[src/rtl/seg7_pkg.sv]
// Shared 7-segment glyph constants (active-low, bit0=a .. bit6=g) and the
// state-counter sequence rules used by the encoder and the receive-side checker.
package seg7_pkg;

  localparam logic [6:0] GLYPH_0 = 7'b1000000;
  localparam logic [6:0] GLYPH_1 = 7'b1111001;
  localparam logic [6:0] GLYPH_2 = 7'b0100100;
  localparam logic [6:0] GLYPH_3 = 7'b0110000;
  localparam logic [6:0] GLYPH_4 = 7'b0011001;
  localparam logic [6:0] GLYPH_5 = 7'b0010010;
  localparam logic [6:0] GLYPH_6 = 7'b0000010;
  localparam logic [6:0] GLYPH_7 = 7'b1111000;

  typedef enum logic [1:0] {UNSYNC, ACQUIRE, LOCKED} seq_state_t;

  // Forward sequence of the producer: 0 1 3 5 7, with even values returning to 0.
  function automatic logic [2:0] next_fwd(input logic [2:0] v);
    logic [2:0] n;
    case (v)
      3'd0:    n = 3'd1;
      3'd1:    n = 3'd3;
      3'd3:    n = 3'd5;
      3'd5:    n = 3'd7;
      default: n = 3'd0;
    endcase
    return n;
  endfunction

  function automatic logic [2:0] next_rev(input logic [2:0] v);
    return v - 3'd1;
  endfunction

  function automatic logic [2:0] glyph_to_val(input logic [6:0] g, output logic ok);
    logic [2:0] v;
    ok = 1'b1;
    case (g)
      GLYPH_0: v = 3'd0;
      GLYPH_1: v = 3'd1;
      GLYPH_2: v = 3'd2;
      GLYPH_3: v = 3'd3;
      GLYPH_4: v = 3'd4;
      GLYPH_5: v = 3'd5;
      GLYPH_6: v = 3'd6;
      GLYPH_7: v = 3'd7;
      default: begin
        v  = 3'd0;
        ok = 1'b0;
      end
    endcase
    return v;
  endfunction

endpackage

[src/rtl/seg7_glyph_decoder.sv]
// Combinational active-low glyph decoder: flags any pattern that is not 0..7.
module seg7_glyph_decoder
  import seg7_pkg::*;
(
  input  logic [6:0] hex_in,
  output logic       ok,
  output logic [2:0] val
);

  always_comb begin
    ok  = 1'b0;
    val = glyph_to_val(hex_in, ok);
  end

endmodule

[config.mk]
export PLATFORM = ihp-sg13g2
export DESIGN_NAME = seg7_glyph_decoder
export DESIGN_NICKNAME = d
export VERILOG_FILES = /design/src/rtl/seg7_pkg.sv /design/src/rtl/seg7_glyph_decoder.sv
export SDC_FILE = /design/constraint.sdc
export NUM_CORES = 1
export LEC_CHECK = 0
export BUFFER_PORTS_ARGS = -buffer_cell sg13g2_buf_4
export CAP_MARGIN = 20
export CORE_AREA = 30 30 93 96
export DETAILED_ROUTE_END_ITERATION = 6
export DIE_AREA = 0 0 123 126
export SLEW_MARGIN = 5
export SYNTH_ARGS = -nofsm -noshare
export SYNTH_HDL_FRONTEND = slang
export SYNTH_SLANG_ARGS = --single-unit
[constraint.sdc]
create_clock -name vclk -period 0.8
set_input_delay 0.04 -clock vclk [all_inputs]
set_output_delay 0.04 -clock vclk [all_outputs]
set_load 0.05 [all_outputs]
[ihp-sg13g2_excerpts/config.mk]
# From ihp-sg13g2/config.mk (excerpt)
# The design's config.mk overrides what is set with ?=.
export DONT_USE_CELLS += \
sg13g2_lgcp_1 \
sg13g2_sighold \
sg13g2_slgcp_1 \
sg13g2_dfrbp_2
export IO_PLACER_V ?= Metal2
export IO_PLACER_H ?= Metal3
export CORE_MARGIN ?= 17.5
export PLACE_DENSITY ?= 0.65
export MIN_ROUTING_LAYER    ?= Metal2
export MAX_ROUTING_LAYER    ?= Metal5
[ihp-sg13g2_excerpts/tech.lef]
# From ihp-sg13g2/lef/sg13g2_tech.lef (excerpt)
LAYER Metal1
  TYPE ROUTING ;
  DIRECTION HORIZONTAL ;
  PITCH 0.42 ;
  WIDTH 0.16 ;
END Metal1
LAYER Metal2
  TYPE ROUTING ;
  DIRECTION VERTICAL ;
  PITCH 0.48 ;
  WIDTH 0.20 ;
END Metal2
LAYER Metal3
  TYPE ROUTING ;
  DIRECTION HORIZONTAL ;
  PITCH 0.42 ;
  WIDTH 0.20 ;
END Metal3
LAYER Metal4
  TYPE ROUTING ;
  DIRECTION VERTICAL ;
  PITCH 0.48 ;
  WIDTH 0.20 ;
END Metal4
LAYER Metal5
  TYPE ROUTING ;
  DIRECTION HORIZONTAL ;
  PITCH 0.42 ;
  WIDTH 0.20 ;
END Metal5
# From ihp-sg13g2/lef/sg13g2_stdcell.lef (excerpt)
SITE CoreSite
  CLASS CORE ;
  SIZE 0.48 BY 3.78 ;
END CoreSite
[ihp-sg13g2_excerpts/setRC.tcl]
# From ihp-sg13g2/setRC.tcl (excerpt)
# kohm/um and pF/um, for estimates until the routed wires are extracted.
set_layer_rc -layer Metal2 -resistance 2.53519E-03 -capacitance 1.69121E-04
set_layer_rc -layer Metal3 -resistance 1.54329E-03 -capacitance 1.82832E-04
set_layer_rc -layer Metal4 -resistance 6.31424E-04 -capacitance 1.66454E-04
set_layer_rc -layer Metal5 -resistance 6.84051E-04 -capacitance 8.57431E-05
set_wire_rc -signal -resistance 2.07259E-03 -capacitance 1.73072E-04
set_wire_rc -clock -resistance 2.48603E-03 -capacitance 1.44812E-04
[ihp-sg13g2_excerpts/cells.lib]
/* Parts of the Liberty data used for synthesis and timing (excerpt, values as in the source). It
   holds, for a selection of cell families, the type with the most instances after synthesis (run
   1). It also covers part of the worst setup path after synthesis (run 1). Some of that path's arcs
   have their delay table, in full. Where several tables fit an arc's edges, the slowest sets its
   delay; tables that set no delay on this path are left out. Everything else is left out. */
/* ihp-sg13g2/lib/sg13g2_stdcell_typ_1p20V_25C.lib */
library (sg13g2_stdcell_typ_1p20V_25C) {
  delay_model : table_lookup;
  capacitive_load_unit (1,pf);
  leakage_power_unit : "1pW";
  time_unit : "1ns";
  voltage_unit : "1V";
  input_threshold_pct_fall : 50;
  input_threshold_pct_rise : 50;
  nom_temperature : 25;
  nom_voltage : 1.2;
  output_threshold_pct_fall : 50;
  output_threshold_pct_rise : 50;
  slew_lower_threshold_pct_fall : 20;
  slew_lower_threshold_pct_rise : 20;
  slew_upper_threshold_pct_fall : 80;
  slew_upper_threshold_pct_rise : 80;
  operating_conditions (sg13g2_stdcell_typ_1p20V_25C) {
    process : 1;
    temperature : 25;
    voltage : 1.2;
  }
  lu_table_template (TIMING_DELAY_7x7ds1) {
    variable_1 : input_net_transition;
    variable_2 : total_output_net_capacitance;
  }
  cell (sg13g2_a22oi_1) {
    area : 10.8486;
    pin (Y) {
      direction : "output";
      function : "!((A1*A2)+(B1*B2))";
      max_capacitance : 0.3;
      timing () {
        related_pin : "A2";
        timing_sense : negative_unate;
        timing_type : combinational;
        when : "(A1 * B1)";
        cell_rise (TIMING_DELAY_7x7ds1) {
          index_1 ("0.0186, 0.0966, 0.174, 0.3294, 0.6408, 1.263, 2.5074");
          index_2 ("0.001, 0.0234, 0.039, 0.0648, 0.108, 0.18, 0.3");
          values ( \
            "0.0613914, 0.19217, 0.281642, 0.430346, 0.678371, 1.09188, 1.78201", \
            "0.0914372, 0.225951, 0.315976, 0.46448, 0.713476, 1.12657, 1.81727", \
            "0.110246, 0.254308, 0.345001, 0.493732, 0.742196, 1.15669, 1.84546", \
            "0.135567, 0.304329, 0.400462, 0.552075, 0.801306, 1.21529, 1.90483", \
            "0.166234, 0.383976, 0.495571, 0.660718, 0.918833, 1.33579, 2.02576", \
            "0.19977, 0.497113, 0.636707, 0.833165, 1.12242, 1.56313, 2.26241", \
            "0.24372, 0.647254, 0.836079, 1.09066, 1.4424, 1.95054, 2.70573" \
          );
        }
      }
    }
    pin (A1) {
      direction : "input";
      capacitance : 0.00310361;
    }
    pin (A2) {
      direction : "input";
      capacitance : 0.00309569;
    }
    pin (B1) {
      direction : "input";
      capacitance : 0.00303787;
    }
    pin (B2) {
      direction : "input";
      capacitance : 0.00301539;
    }
  }
  cell (sg13g2_nand2b_1) {
    area : 9.072;
    pin (Y) {
      direction : "output";
      function : "!(!A_N*B)";
      max_capacitance : 0.3;
      timing () {
        related_pin : "A_N";
        timing_sense : positive_unate;
        timing_type : combinational;
        cell_rise (TIMING_DELAY_7x7ds1) {
          index_1 ("0.0186, 0.0966, 0.174, 0.3294, 0.6408, 1.263, 2.5074");
          index_2 ("0.001, 0.0234, 0.039, 0.0648, 0.108, 0.18, 0.3");
          values ( \
            "0.0520899, 0.117563, 0.161084, 0.23316, 0.35317, 0.5536, 0.887144", \
            "0.0854411, 0.151485, 0.195193, 0.267197, 0.387421, 0.587662, 0.921631", \
            "0.106475, 0.173123, 0.216762, 0.288729, 0.409, 0.609352, 0.943071", \
            "0.136113, 0.205001, 0.248552, 0.320037, 0.440378, 0.640785, 0.97438", \
            "0.176159, 0.251246, 0.294552, 0.365985, 0.48575, 0.68581, 1.01954", \
            "0.230913, 0.318409, 0.361631, 0.432675, 0.552261, 0.75204, 1.08467", \
            "0.301708, 0.409804, 0.456663, 0.529058, 0.649462, 0.848381, 1.18183" \
          );
        }
      }
    }
    pin (A_N) {
      direction : "input";
      capacitance : 0.00224218;
    }
    pin (B) {
      direction : "input";
      capacitance : 0.00302537;
    }
  }
  cell (sg13g2_nand4_1) {
    area : 10.8864;
    cell_leakage_power : 91.5718;
    pin (Y) {
      direction : "output";
      function : "!(A*B*C*D)";
      max_capacitance : 0.3;
    }
    pin (A) {
      direction : "input";
      capacitance : 0.00287103;
    }
    pin (B) {
      direction : "input";
      capacitance : 0.00301034;
    }
    pin (C) {
      direction : "input";
      capacitance : 0.00302907;
    }
    pin (D) {
      direction : "input";
      capacitance : 0.00299934;
    }
  }
  cell (sg13g2_nor2_1) {
    area : 7.2576;
    cell_leakage_power : 82.9235;
    pin (Y) {
      direction : "output";
      function : "!(A+B)";
      max_capacitance : 0.3;
    }
    pin (A) {
      direction : "input";
      capacitance : 0.00304068;
    }
    pin (B) {
      direction : "input";
      capacitance : 0.00291906;
    }
  }
  cell (sg13g2_o21ai_1) {
    area : 9.072;
    cell_leakage_power : 126.64;
    pin (Y) {
      direction : "output";
      function : "!((A1+A2)*B1)";
      max_capacitance : 0.3;
    }
    pin (A1) {
      direction : "input";
      capacitance : 0.00337155;
    }
    pin (A2) {
      direction : "input";
      capacitance : 0.0033406;
    }
    pin (B1) {
      direction : "input";
      capacitance : 0.00320963;
    }
  }
}
# ---- Word level (Yosys, flattened, before mapping)
# Cells that the tools add are included.
dict set report word_totals {
  ff_bits 0
  output_inout_bits 4
  word_cells 11
}
dict set report classes {
  n_eq_ne 8
  muxes 2
  n_reduce_logical 1
}
# operator n
set op_table {}
lappend op_table {{7-bit equality test, second input constant} 3}
lappend op_table {{3-bit one-hot mux with 7 select lines} 1}
lappend op_table {{7-bit by 5-bit equality test with 1-bit output, second input constant} 2}
lappend op_table {{7-bit by 6-bit equality test with 1-bit output, second input constant} 2}
lappend op_table {{8-bit OR reduction} 1}
lappend op_table {{7-bit by 2-bit equality test with 1-bit output, second input constant} 1}
lappend op_table {{1-bit two-way mux} 1}

# ---- Logic depth before layout (Yosys ltp)
# Gate-level depths: netlist (run 1).
dict set report depth {
  word_depth 3
  mapped_depth 4
  mapped_depth_nobuf 4
}

# ---- Worst setup path before layout (run 1)
# OpenSTA, ideal clock, no wires.
dict set report synth_path {
  path_type {input to output}
  from {input hex_in[5]}
  to {output ok}
  arrival_ns 0.732
  setup_slack_ns 0.028
  stages 4
  n_path_buf 0
  path_cell_list {nor2b_2 a22oi_1 nand2b_1 nand4_1}
}
dict set report synth_via {
  elab_chain_len 3
}
# item line
set synth_rtl {}
lappend synth_rtl {{start: declaration} seg7_glyph_decoder.sv:5} ;# input logic [6:0] hex_in,
lappend synth_rtl {{7-bit equality test (tied with other cells)} seg7_pkg.sv:36} ;# case (g)
lappend synth_rtl {{8-bit OR reduction (no source line) *} -}
lappend synth_rtl {{1-bit two-way mux *} seg7_pkg.sv:36}
lappend synth_rtl {{end: declaration} seg7_glyph_decoder.sv:6} ;# output logic ok,
# Every way passes the cells marked *; elsewhere a longest branch is shown, timed or not.

# ---- Worst setup path in the final report (run 1)
# Same ends and word-level chain as after synthesis.

# ---- The excerpt's cells in the synthesized netlist (run 1)
# lib_cell n total_area_um2
set synth_cells_by_type {}
lappend synth_cells_by_type {nand4_1 3 32.7}
lappend synth_cells_by_type {o21ai_1 3 27.2}
lappend synth_cells_by_type {nor2_1 3 21.8}
lappend synth_cells_by_type {nand2b_1 2 18.1}
lappend synth_cells_by_type {a22oi_1 1 10.8}
lappend synth_cells_by_type {{other types (11)} 16 163.3}
lappend synth_cells_by_type {total 28 273.9}

# ---- Slew, load and delay along the worst setup path after synthesis (run 1)
# OpenSTA, ideal clock, no wires.
dict set report synth_path_start {
  path_type {input to output}
  port_arrival_ns 0.0400
}
# lib_cell pins edges input_transition_ns fanout load_cap_pF arc_delay_ns out_arrival_ns
set synth_path_arcs {}
lappend synth_path_arcs {nor2b_2 B_N->Y fall->fall 0.0000 2 0.0059 0.0677 0.1077}
lappend synth_path_arcs {a22oi_1 A2->Y fall->rise 0.0267 1 0.0023 0.0720 0.1796}
lappend synth_path_arcs {nand2b_1 A_N->Y rise->rise 0.0606 2 0.0062 0.0854 0.2650}
lappend synth_path_arcs {nand4_1 B->Y rise->fall 0.0404 1 0.0500 0.4670 0.7320}
dict set report synth_capture {
  arrival_ns 0.7320
  t_required_ns 0.7600
  setup_slack_ns 0.0280
}

==> results.sh, run 1 <==
export IMPL_start_kind="primary input"
export IMPL_crit_required_ns=0.76
export IMPL_wire_per_inst_microns=26.6
export IMPL_wl_metal4_microns=11
export IMPL_ant_nets=0
export IMPL_whs_ns=0.355
export IMPL_overflow=0
export IMPL_nets=48
export IMPL_rows=17
export IMPL_crit_cells=6
export IMPL_place_area_sq_um=434
export IMPL_power_frac_comb=0.997
export IMPL_crit_start="hex_in[5]"
export IMPL_metal3_length_microns=744
export IMPL_postCtsSetupBuffers=0
export IMPL_drtIter0Drc=5
export IMPL_layout_common_cells="buf_4 (11), nand2_1 (3), nor2_1 (3), o21ai_1 (3), nand4_1 (3)"
export IMPL_track_usage=0.00863
export IMPL_design_seq_count=0
export IMPL_grt_pass1_wl_microns=1530
export IMPL_cp_endpoint="ok"
export IMPL_area_delta_synth_final_pct=58.3
export IMPL_postCtsHoldBufs=0
export IMPL_p_sw_w=0.0000369
export IMPL_pwr_share_seq=0
export IMPL_setup_violations=0
export IMPL_worst_pin_slew_ns=0.137
export IMPL_min_path_type="primary input to output pin"
export IMPL_drive_above_1_share=0.359
export IMPL_finalPower_w=0.0000700
export IMPL_arrival_ns=0.69
export IMPL_setup_slack_ns=0.0729
export IMPL_clkbuf_count=0
export IMPL_max_cap_violations=0
export IMPL_cp_cell_sequence="buf_4 -> nor2b_2 -> nand4_1 -> a21o_1 -> nand4_1 -> buf_4"
export IMPL_die_y_microns=126
export IMPL_drt_wl_total_microns=1040
export IMPL_power_leakage_nw=225
export IMPL_syn_area_per_cell_sq_um=9.78
export IMPL_ctsResizeCount=0
export IMPL_fin_area_sq_um=434
export IMPL_seq_power_w=0
export IMPL_core_sq_um=4010
export IMPL_end_kind="output pin"
export IMPL_pg_comb_w=0.0000698
export IMPL_place_gp_congestion=0.549
export IMPL_io_pin_count=11
export IMPL_crit_buf_inv=2
export IMPL_mostFrequentLayoutCell="buf_4"
export IMPL_grt_max_degree=8
export IMPL_n_tap_cell=0
export IMPL_timing_fmax_mhz=1380
export IMPL_p_int_w=0.0000330
export IMPL_worstPathMaxFanout=4
export IMPL_slew_headroom=0.945
export IMPL_postSynthCellCount=28
export IMPL_hold_viol_final=0
export IMPL_grt_pass1_vias=261
export IMPL_antenna_found_initial=0
export IMPL_port_buffer_count=11
export IMPL_route_detailed_drc=0
export IMPL_switching_share=0.526
export IMPL_syn_cell_area_sq_um=274
export IMPL_drv_slew=0
export IMPL_powerDensity_nw_per_um2=162
export IMPL_critPathTopFamily="simple AND/OR/NAND/NOR gates"
export IMPL_wl_metal2_microns=283
export IMPL_outcome="finished, final reports clean"
export IMPL_fanout_violations=0
export IMPL_die_w_microns=123
export IMPL_dieArea_sq_um=15500
export IMPL_start_util=0.0683
export IMPL_tns_ns=0
export IMPL_power_leader="combinational cells"
export IMPL_rsz0062_at_grt="no"
export IMPL_post_place_ws_ns=0.0764
export IMPL_yosysWarnings=0
export IMPL_topRoutingLayerUsed="Metal4"
export IMPL_crit_slowest_cell="a21o_1"
export IMPL_area_sequential_sq_um=0
export IMPL_ir_worst_vdd_mv=0.872
export IMPL_dr_total_vias=244
export IMPL_cpPeakStageDelay_ns=0.15
export IMPL_fin_crit_ns=0.727
export IMPL_worstSetupPathType="primary input to output pin"
export IMPL_yosysSeqAreaShare=0
export IMPL_drt_pass1_iter_count=4
export IMPL_yosysUniqueCellTypes=16
export IMPL_synth_nets=35
export IMPL_num_antenna_cells=0
export IMPL_fin_crit_sh=0.909
export IMPL_drt_vias_per_instance=6.26
## through the flow
stage | cells | util
2_1_floorplan | 28 | -
3_3_place_gp | 39 | 0.108
3_5_place_dp | 39 | 0.108
4_1_cts | 39 | 0.108
5_1_grt | 39 | 0.108
6_report | 39 | 0.108
## cell usage after synthesis, drive strengths merged
cell	n	share of area
a21o	1	0.046
a22oi	1	0.040
and2	1	0.033
inv	2	0.040
nand2	3	0.079
nand2b	2	0.066
nand3	2	0.066
nand4	3	0.12
nor2	4	0.12
nor2b	1	0.046
nor3	1	0.033
nor4	3	0.16
o21ai	3	0.099
xnor2	1	0.053
## how the worst min path moves through the flow
stage / slack, ns / to / start / cells after the start
after global placement: 0.35 / val[2] / hex_in[6] / 3
after floorplan: 0.32 / val[2] / hex_in[6] / 1
after global routing: 0.37 / val[2] / hex_in[6] / 3
after detailed placement: 0.36 / val[2] / hex_in[6] / 3
final: 0.36 / val[2] / hex_in[6] / 3
after CTS: 0.36 / val[2] / hex_in[6] / 3
## cell type report
type | count | area (sq um)
fillers | 311 | 3580
inverters | 2 | 10.9
repair buffers | 11 | 160
multi-input cells | 26 | 263
## cell families (layout without fill, tap and decap cells)
group                     Yosys count  count (layout)  share of synthesized area
buffers and inverters               2              13                     0.0397
and+or+nand+nor                    20              20                      0.722
xor gates and xnor gates            1               1                     0.0530
AOI/OAI and AO/OA                   5               5                      0.185
## power by group through the flow
stage	logic, W	clock network, W	registers, W
4_1_cts	0.0000696	0	0
5_1_grt	0.0000752	0	0
2_1_floorplan	0.0000283	0	0
3_5_place_dp	0.0000695	0	0
3_3_place_gp	0.0000678	0	0
## routing by layer
metal,up-vias,track usage
Metal1,127,-
Metal2,111,0.0117
Metal3,6,0.0214
Metal4,0,0
Metal5,-,0
Note: power is estimated with default switching activity, not from simulation.
==> run 2: changes to the inputs <==
Settings changed: PLACE_DENSITY set to 0.3, SETUP_SLACK_MARGIN set to 0.3.
==> run 2 against run 1 <==
Net effect:
- maximum frequency up 4.2%
- combinational power grew 6.6%
- die area unchanged
- first-iteration DRC count decreased by 60%
- flip-flop and latch count is the same
- non-clock buffer count up 1
- worst setup slack improved by 0.029 ns
- sequential share of layout area unchanged
- hold slack worse by 0.0069 ns
- wire length up 4.1%
- critical endpoint unchanged
- largest power group unchanged
- highest routed layer unchanged
==> results.sh, run 2 (same netlist as run 1, synthesis figures left out) <==
export IMPL_crit_required_ns=0.76
export IMPL_drv_slew=0
export IMPL_drive_above_1_share=0.350
export IMPL_area_sequential_sq_um=0
export IMPL_design_seq_count=0
export IMPL_min_path_type="primary input to output pin"
export IMPL_drtIter0Drc=2
export IMPL_fanout_violations=0
export IMPL_ant_nets=0
export IMPL_fin_crit_sh=0.872
export IMPL_dieArea_sq_um=15500
export IMPL_n_tap_cell=0
export IMPL_ir_worst_vdd_mv=0.331
export IMPL_p_sw_w=0.0000375
export IMPL_fin_crit_ns=0.698
export IMPL_powerDensity_nw_per_um2=162
export IMPL_core_sq_um=4010
export IMPL_p_int_w=0.0000369
export IMPL_worstSetupPathType="primary input to output pin"
export IMPL_grt_max_degree=8
export IMPL_start_util=0.0683
export IMPL_post_place_ws_ns=0.0913
export IMPL_num_antenna_cells=0
export IMPL_wl_metal4_microns=5
export IMPL_nets=49
export IMPL_dr_total_vias=221
export IMPL_tns_ns=0
export IMPL_place_gp_congestion=0.483
export IMPL_hold_viol_final=0
export IMPL_end_kind="output pin"
export IMPL_fin_area_sq_um=459
export IMPL_drt_wl_total_microns=1080
export IMPL_drt_pass1_iter_count=2
export IMPL_postCtsHoldBufs=0
export IMPL_timing_fmax_mhz=1430
export IMPL_die_w_microns=123
export IMPL_clkbuf_count=0
export IMPL_arrival_ns=0.66
export IMPL_grt_pass1_vias=234
export IMPL_setup_slack_ns=0.102
export IMPL_grt_pass1_wl_microns=1540
export IMPL_route_detailed_drc=0
export IMPL_setup_violations=0
export IMPL_worst_pin_slew_ns=0.130
export IMPL_rows=17
export IMPL_power_frac_comb=0.997
export IMPL_dp_cells=39
export IMPL_overflow=0
export IMPL_worstPathMaxFanout=4
export IMPL_drt_vias_per_instance=5.53
export IMPL_place_area_sq_um=434
export IMPL_wire_per_inst_microns=27.1
export IMPL_io_pin_count=11
export IMPL_wl_metal2_microns=681
export IMPL_metal3_length_microns=395
export IMPL_outcome="finished, final reports clean"
export IMPL_port_buffer_count=11
export IMPL_slew_headroom=0.948
export IMPL_max_cap_violations=0
export IMPL_switching_share=0.502
export IMPL_antenna_found_initial=0
export IMPL_use_metal3=0.0126
export IMPL_die_y_microns=126
export IMPL_top_usage_layer="Metal2"
export IMPL_power_leakage_nw=223
export IMPL_track_usage=0.00876
export IMPL_grt_use_metal4=0
export IMPL_final_cells=40
export IMPL_crit_start="hex_in[2]"
export IMPL_area_delta_synth_final_pct=67.5
export IMPL_final_util=0.114
export IMPL_mostFrequentLayoutCell="buf_4"
export IMPL_pwr_share_seq=0
export IMPL_hpwl_microns=963
export IMPL_rsz0062_at_grt="yes"
export IMPL_start_kind="primary input"
export IMPL_layout_common_cells="buf_4 (9), nand2_1 (3), nor2_1 (3), o21ai_1 (3), nand4_1 (3)"
export IMPL_use_metal2=0.0239
export IMPL_seq_power_w=0
export IMPL_pg_comb_w=0.0000744
export IMPL_power_leader="combinational cells"
export IMPL_holdCritStartpoint="hex_in[6]"
run 2: cell count changes in the layout (fill, tap and decap cells not counted):
cell   before  now
buf_1       0    1
buf_4      11    9
buf_8       0    2
run 2: what timing repair did:
action                                  4_1_cts  5_1_grt
endpoints found under the setup margin        4        4
setup buffers                                 1        0
resized for setup                             2        0
pin swaps                                     1        1
hold endpoints to repair                      0        0
run 2: layout make-up:
type	count	area [sq um]
inverter	2	10.9
timing repair buffer	12	185
multi-input combinational	26	263
fill	316	3550
run 2: stage by stage:
step,hold slack (ns),power (W)
after floorplan,0.323,0.0000283
after global placement,0.361,0.0000715
after detailed placement,0.355,0.0000702
after CTS,0.357,0.0000748
after global routing,0.389,0.0000795
final,0.349,0.0000746
run 2: layer usage:
| metal | vias up | part of all wire |
|---|---|---|
| Metal4 | 0 | 0.0046 |
| Metal2 | 92 | 0.63 |
| Metal5 | - | 0 |
| Metal1 | 127 | - |
| Metal3 | 2 | 0.37 |
run 2: power by group through the flow:
| stage | combinational (W) | clock [W] | sequential (W) |
|---|---|---|---|
| 5_1_grt | 0.0000795 | 0 | 0 |
| 4_1_cts | 0.0000748 | 0 | 0 |
| 3_5_place_dp | 0.0000702 | 0 | 0 |
| 3_3_place_gp | 0.0000715 | 0 | 0 |
| 2_1_floorplan | 0.0000283 | 0 | 0 |
run 2: final timing paths:
path	end	cells after the start
hold / removal	val[2]	3
setup / recovery	ok	6
run 2: worst max-delay path, cell delays in order:
cell	delay [ns]
buf_8	0.06
nand2b_1	0.10
nor4_2	0.12
nand2_1	0.12
nand4_1	0.08
buf_4	0.14
==> run 3: changes to the inputs <==
Settings changed: GPL_TIMING_DRIVEN set to 0.
==> run 3 against run 2 <==
Net effect:
- hold slack lost 0.0033 ns
- combinational power up 15%
- wire length shrank 1.1%
- critical path depth is 1 higher
- die area did not move
- power rose by 15%
- non-clock buffer count up 1
- core utilization up 1.4 points
- final area rose by 12%
- cell count grew 2.5%
- via count increased by 3.2%
- critical endpoint unchanged
- highest routed layer is now Metal3
==> results.sh, run 3 (same netlist as run 1, synthesis figures left out) <==
export IMPL_outcome="finished, final reports clean"
export IMPL_drtIter0Drc=3
export IMPL_hpwl_microns=947
export IMPL_post_place_ws_ns=0.0883
export IMPL_switching_share=0.435
export IMPL_drv_slew=0
export IMPL_crit_required_ns=0.76
export IMPL_slew_headroom=0.947
export IMPL_setup_slack_ns=0.0990
export IMPL_min_path_type="primary input to output pin"
export IMPL_drt_wl_total_microns=1070
export IMPL_max_cap_violations=0
export IMPL_fin_crit_sh=0.876
export IMPL_wl_metal4_microns=0
export IMPL_io_pin_count=11
export IMPL_place_gp_congestion=0.485
export IMPL_dr_total_vias=228
export IMPL_power_frac_comb=0.998
export IMPL_start_kind="primary input"
export IMPL_grt_pass1_vias=257
export IMPL_p_sw_w=0.0000374
export IMPL_power_leakage_nw=219
export IMPL_area_delta_synth_final_pct=88.1
export IMPL_min_path_cells=3
export IMPL_grt_max_degree=8
export IMPL_fanout_violations=0
export IMPL_metal3_length_microns=392
export IMPL_grt_pass1_wl_microns=1610
export IMPL_pwr_share_seq=0
export IMPL_rsz0062_at_grt="yes"
export IMPL_setup_violations=0
export IMPL_p_int_w=0.0000483
export IMPL_design_seq_count=0
export IMPL_ir_worst_vdd_mv=0.279
export IMPL_drive_above_1_share=0.390
export IMPL_worstSetupPathType="primary input to output pin"
export IMPL_die_y_microns=126
export IMPL_nets=50
export IMPL_final_cells=41
export IMPL_finalPower_w=0.0000858
export IMPL_clkbuf_count=0
export IMPL_drt_pass1_iter_count=4
export IMPL_wl_metal2_microns=677
export IMPL_antenna_found_initial=0
export IMPL_rows=17
export IMPL_pg_comb_w=0.0000856
export IMPL_n_tap_cell=0
export IMPL_timing_fmax_mhz=1430
export IMPL_worst_pin_slew_ns=0.132
export IMPL_mostFrequentLayoutCell="buf_4"
export IMPL_port_buffer_count=11
export IMPL_hold_viol_final=0
export IMPL_worstPathMaxFanout=6
export IMPL_fin_crit_ns=0.701
export IMPL_tns_ns=0
export IMPL_seq_power_w=0
export IMPL_end_kind="output pin"
export IMPL_drt_vias_per_instance=5.56
export IMPL_min_to="val[2]"
export IMPL_overflow=0
export IMPL_num_antenna_cells=0
export IMPL_route_detailed_drc=0
export IMPL_wire_per_inst_microns=26.1
export IMPL_ant_nets=0
export IMPL_dieArea_sq_um=15500
export IMPL_core_sq_um=4010
export IMPL_power_leader="combinational cells"
export IMPL_arrival_ns=0.66
export IMPL_powerDensity_nw_per_um2=167
export IMPL_fillers=317
export IMPL_die_w_microns=123
export IMPL_dp_cells=39
export IMPL_holdCritStartpoint="hex_in[6]"
export IMPL_start_util=0.0683
export IMPL_area_sequential_sq_um=0
export IMPL_track_usage=0.00889
run 3: cell types whose count changed in the layout (fill, tap and decap cells not counted):
cell / delta
buf_8: +1
buf_4: -1
buf_16: +1
inv_1: -1
inv_2: +1
run 3: cell type report:
class | count | area (sq um) | area share
timing repair buffer | 13 | 240 | 0.465
multi-input combinational | 26 | 263 | 0.511
inverter | 2 | 12.7 | 0.0246
run 3: worst max-delay path, cell delays in order:
cell	delay, ns
buf_8	0.06
nand3_1	0.05
buf_1	0.07
nor2_1	0.03
o21ai_1	0.10
nand4_1	0.15
buf_4	0.14
run 3: per-stage QoR:
stage                     cell area, sq um  utilization  hold slack [ns]
final                                  515        0.129            0.345
after floorplan                        274            -            0.323
after global placement                 434        0.108            0.360
after detailed placement               434        0.108            0.362
after global routing                   515        0.129            0.378
after CTS                              490        0.122            0.363
run 3: power groups by stage:
stage / registers [W] / clock network [W] / logic (W)
floorplan: 0 / 0 / 0.0000283
global placement: 0 / 0 / 0.0000714
detailed placement: 0 / 0 / 0.0000699
CTS: 0 / 0 / 0.0000811
global route: 0 / 0 / 0.0000922
run 3: worst max-delay path by stage:
stage                   to  depth (start not counted)       from
floorplan               ok                          4  hex_in[5]
global placement        ok                          6  hex_in[2]
detailed placement      ok                          6  hex_in[2]
CTS                     ok                          6  hex_in[2]
global route        val[2]                          6  hex_in[4]
finish                  ok                          7  hex_in[0]
run 3: per-layer routing:
layer,global-route usage,share of wire
Metal2,0.0227,0.63
Metal5,0,0
Metal3,0.0140,0.37
Metal4,0,0
run 3: repair_timing:
item                       CTS  global route
setup endpoints to repair    4             4
cloned                       0             0
setup buffers                1             1
hold buffers                 0             0
resized for setup            4             2
pin swaps                    1             4
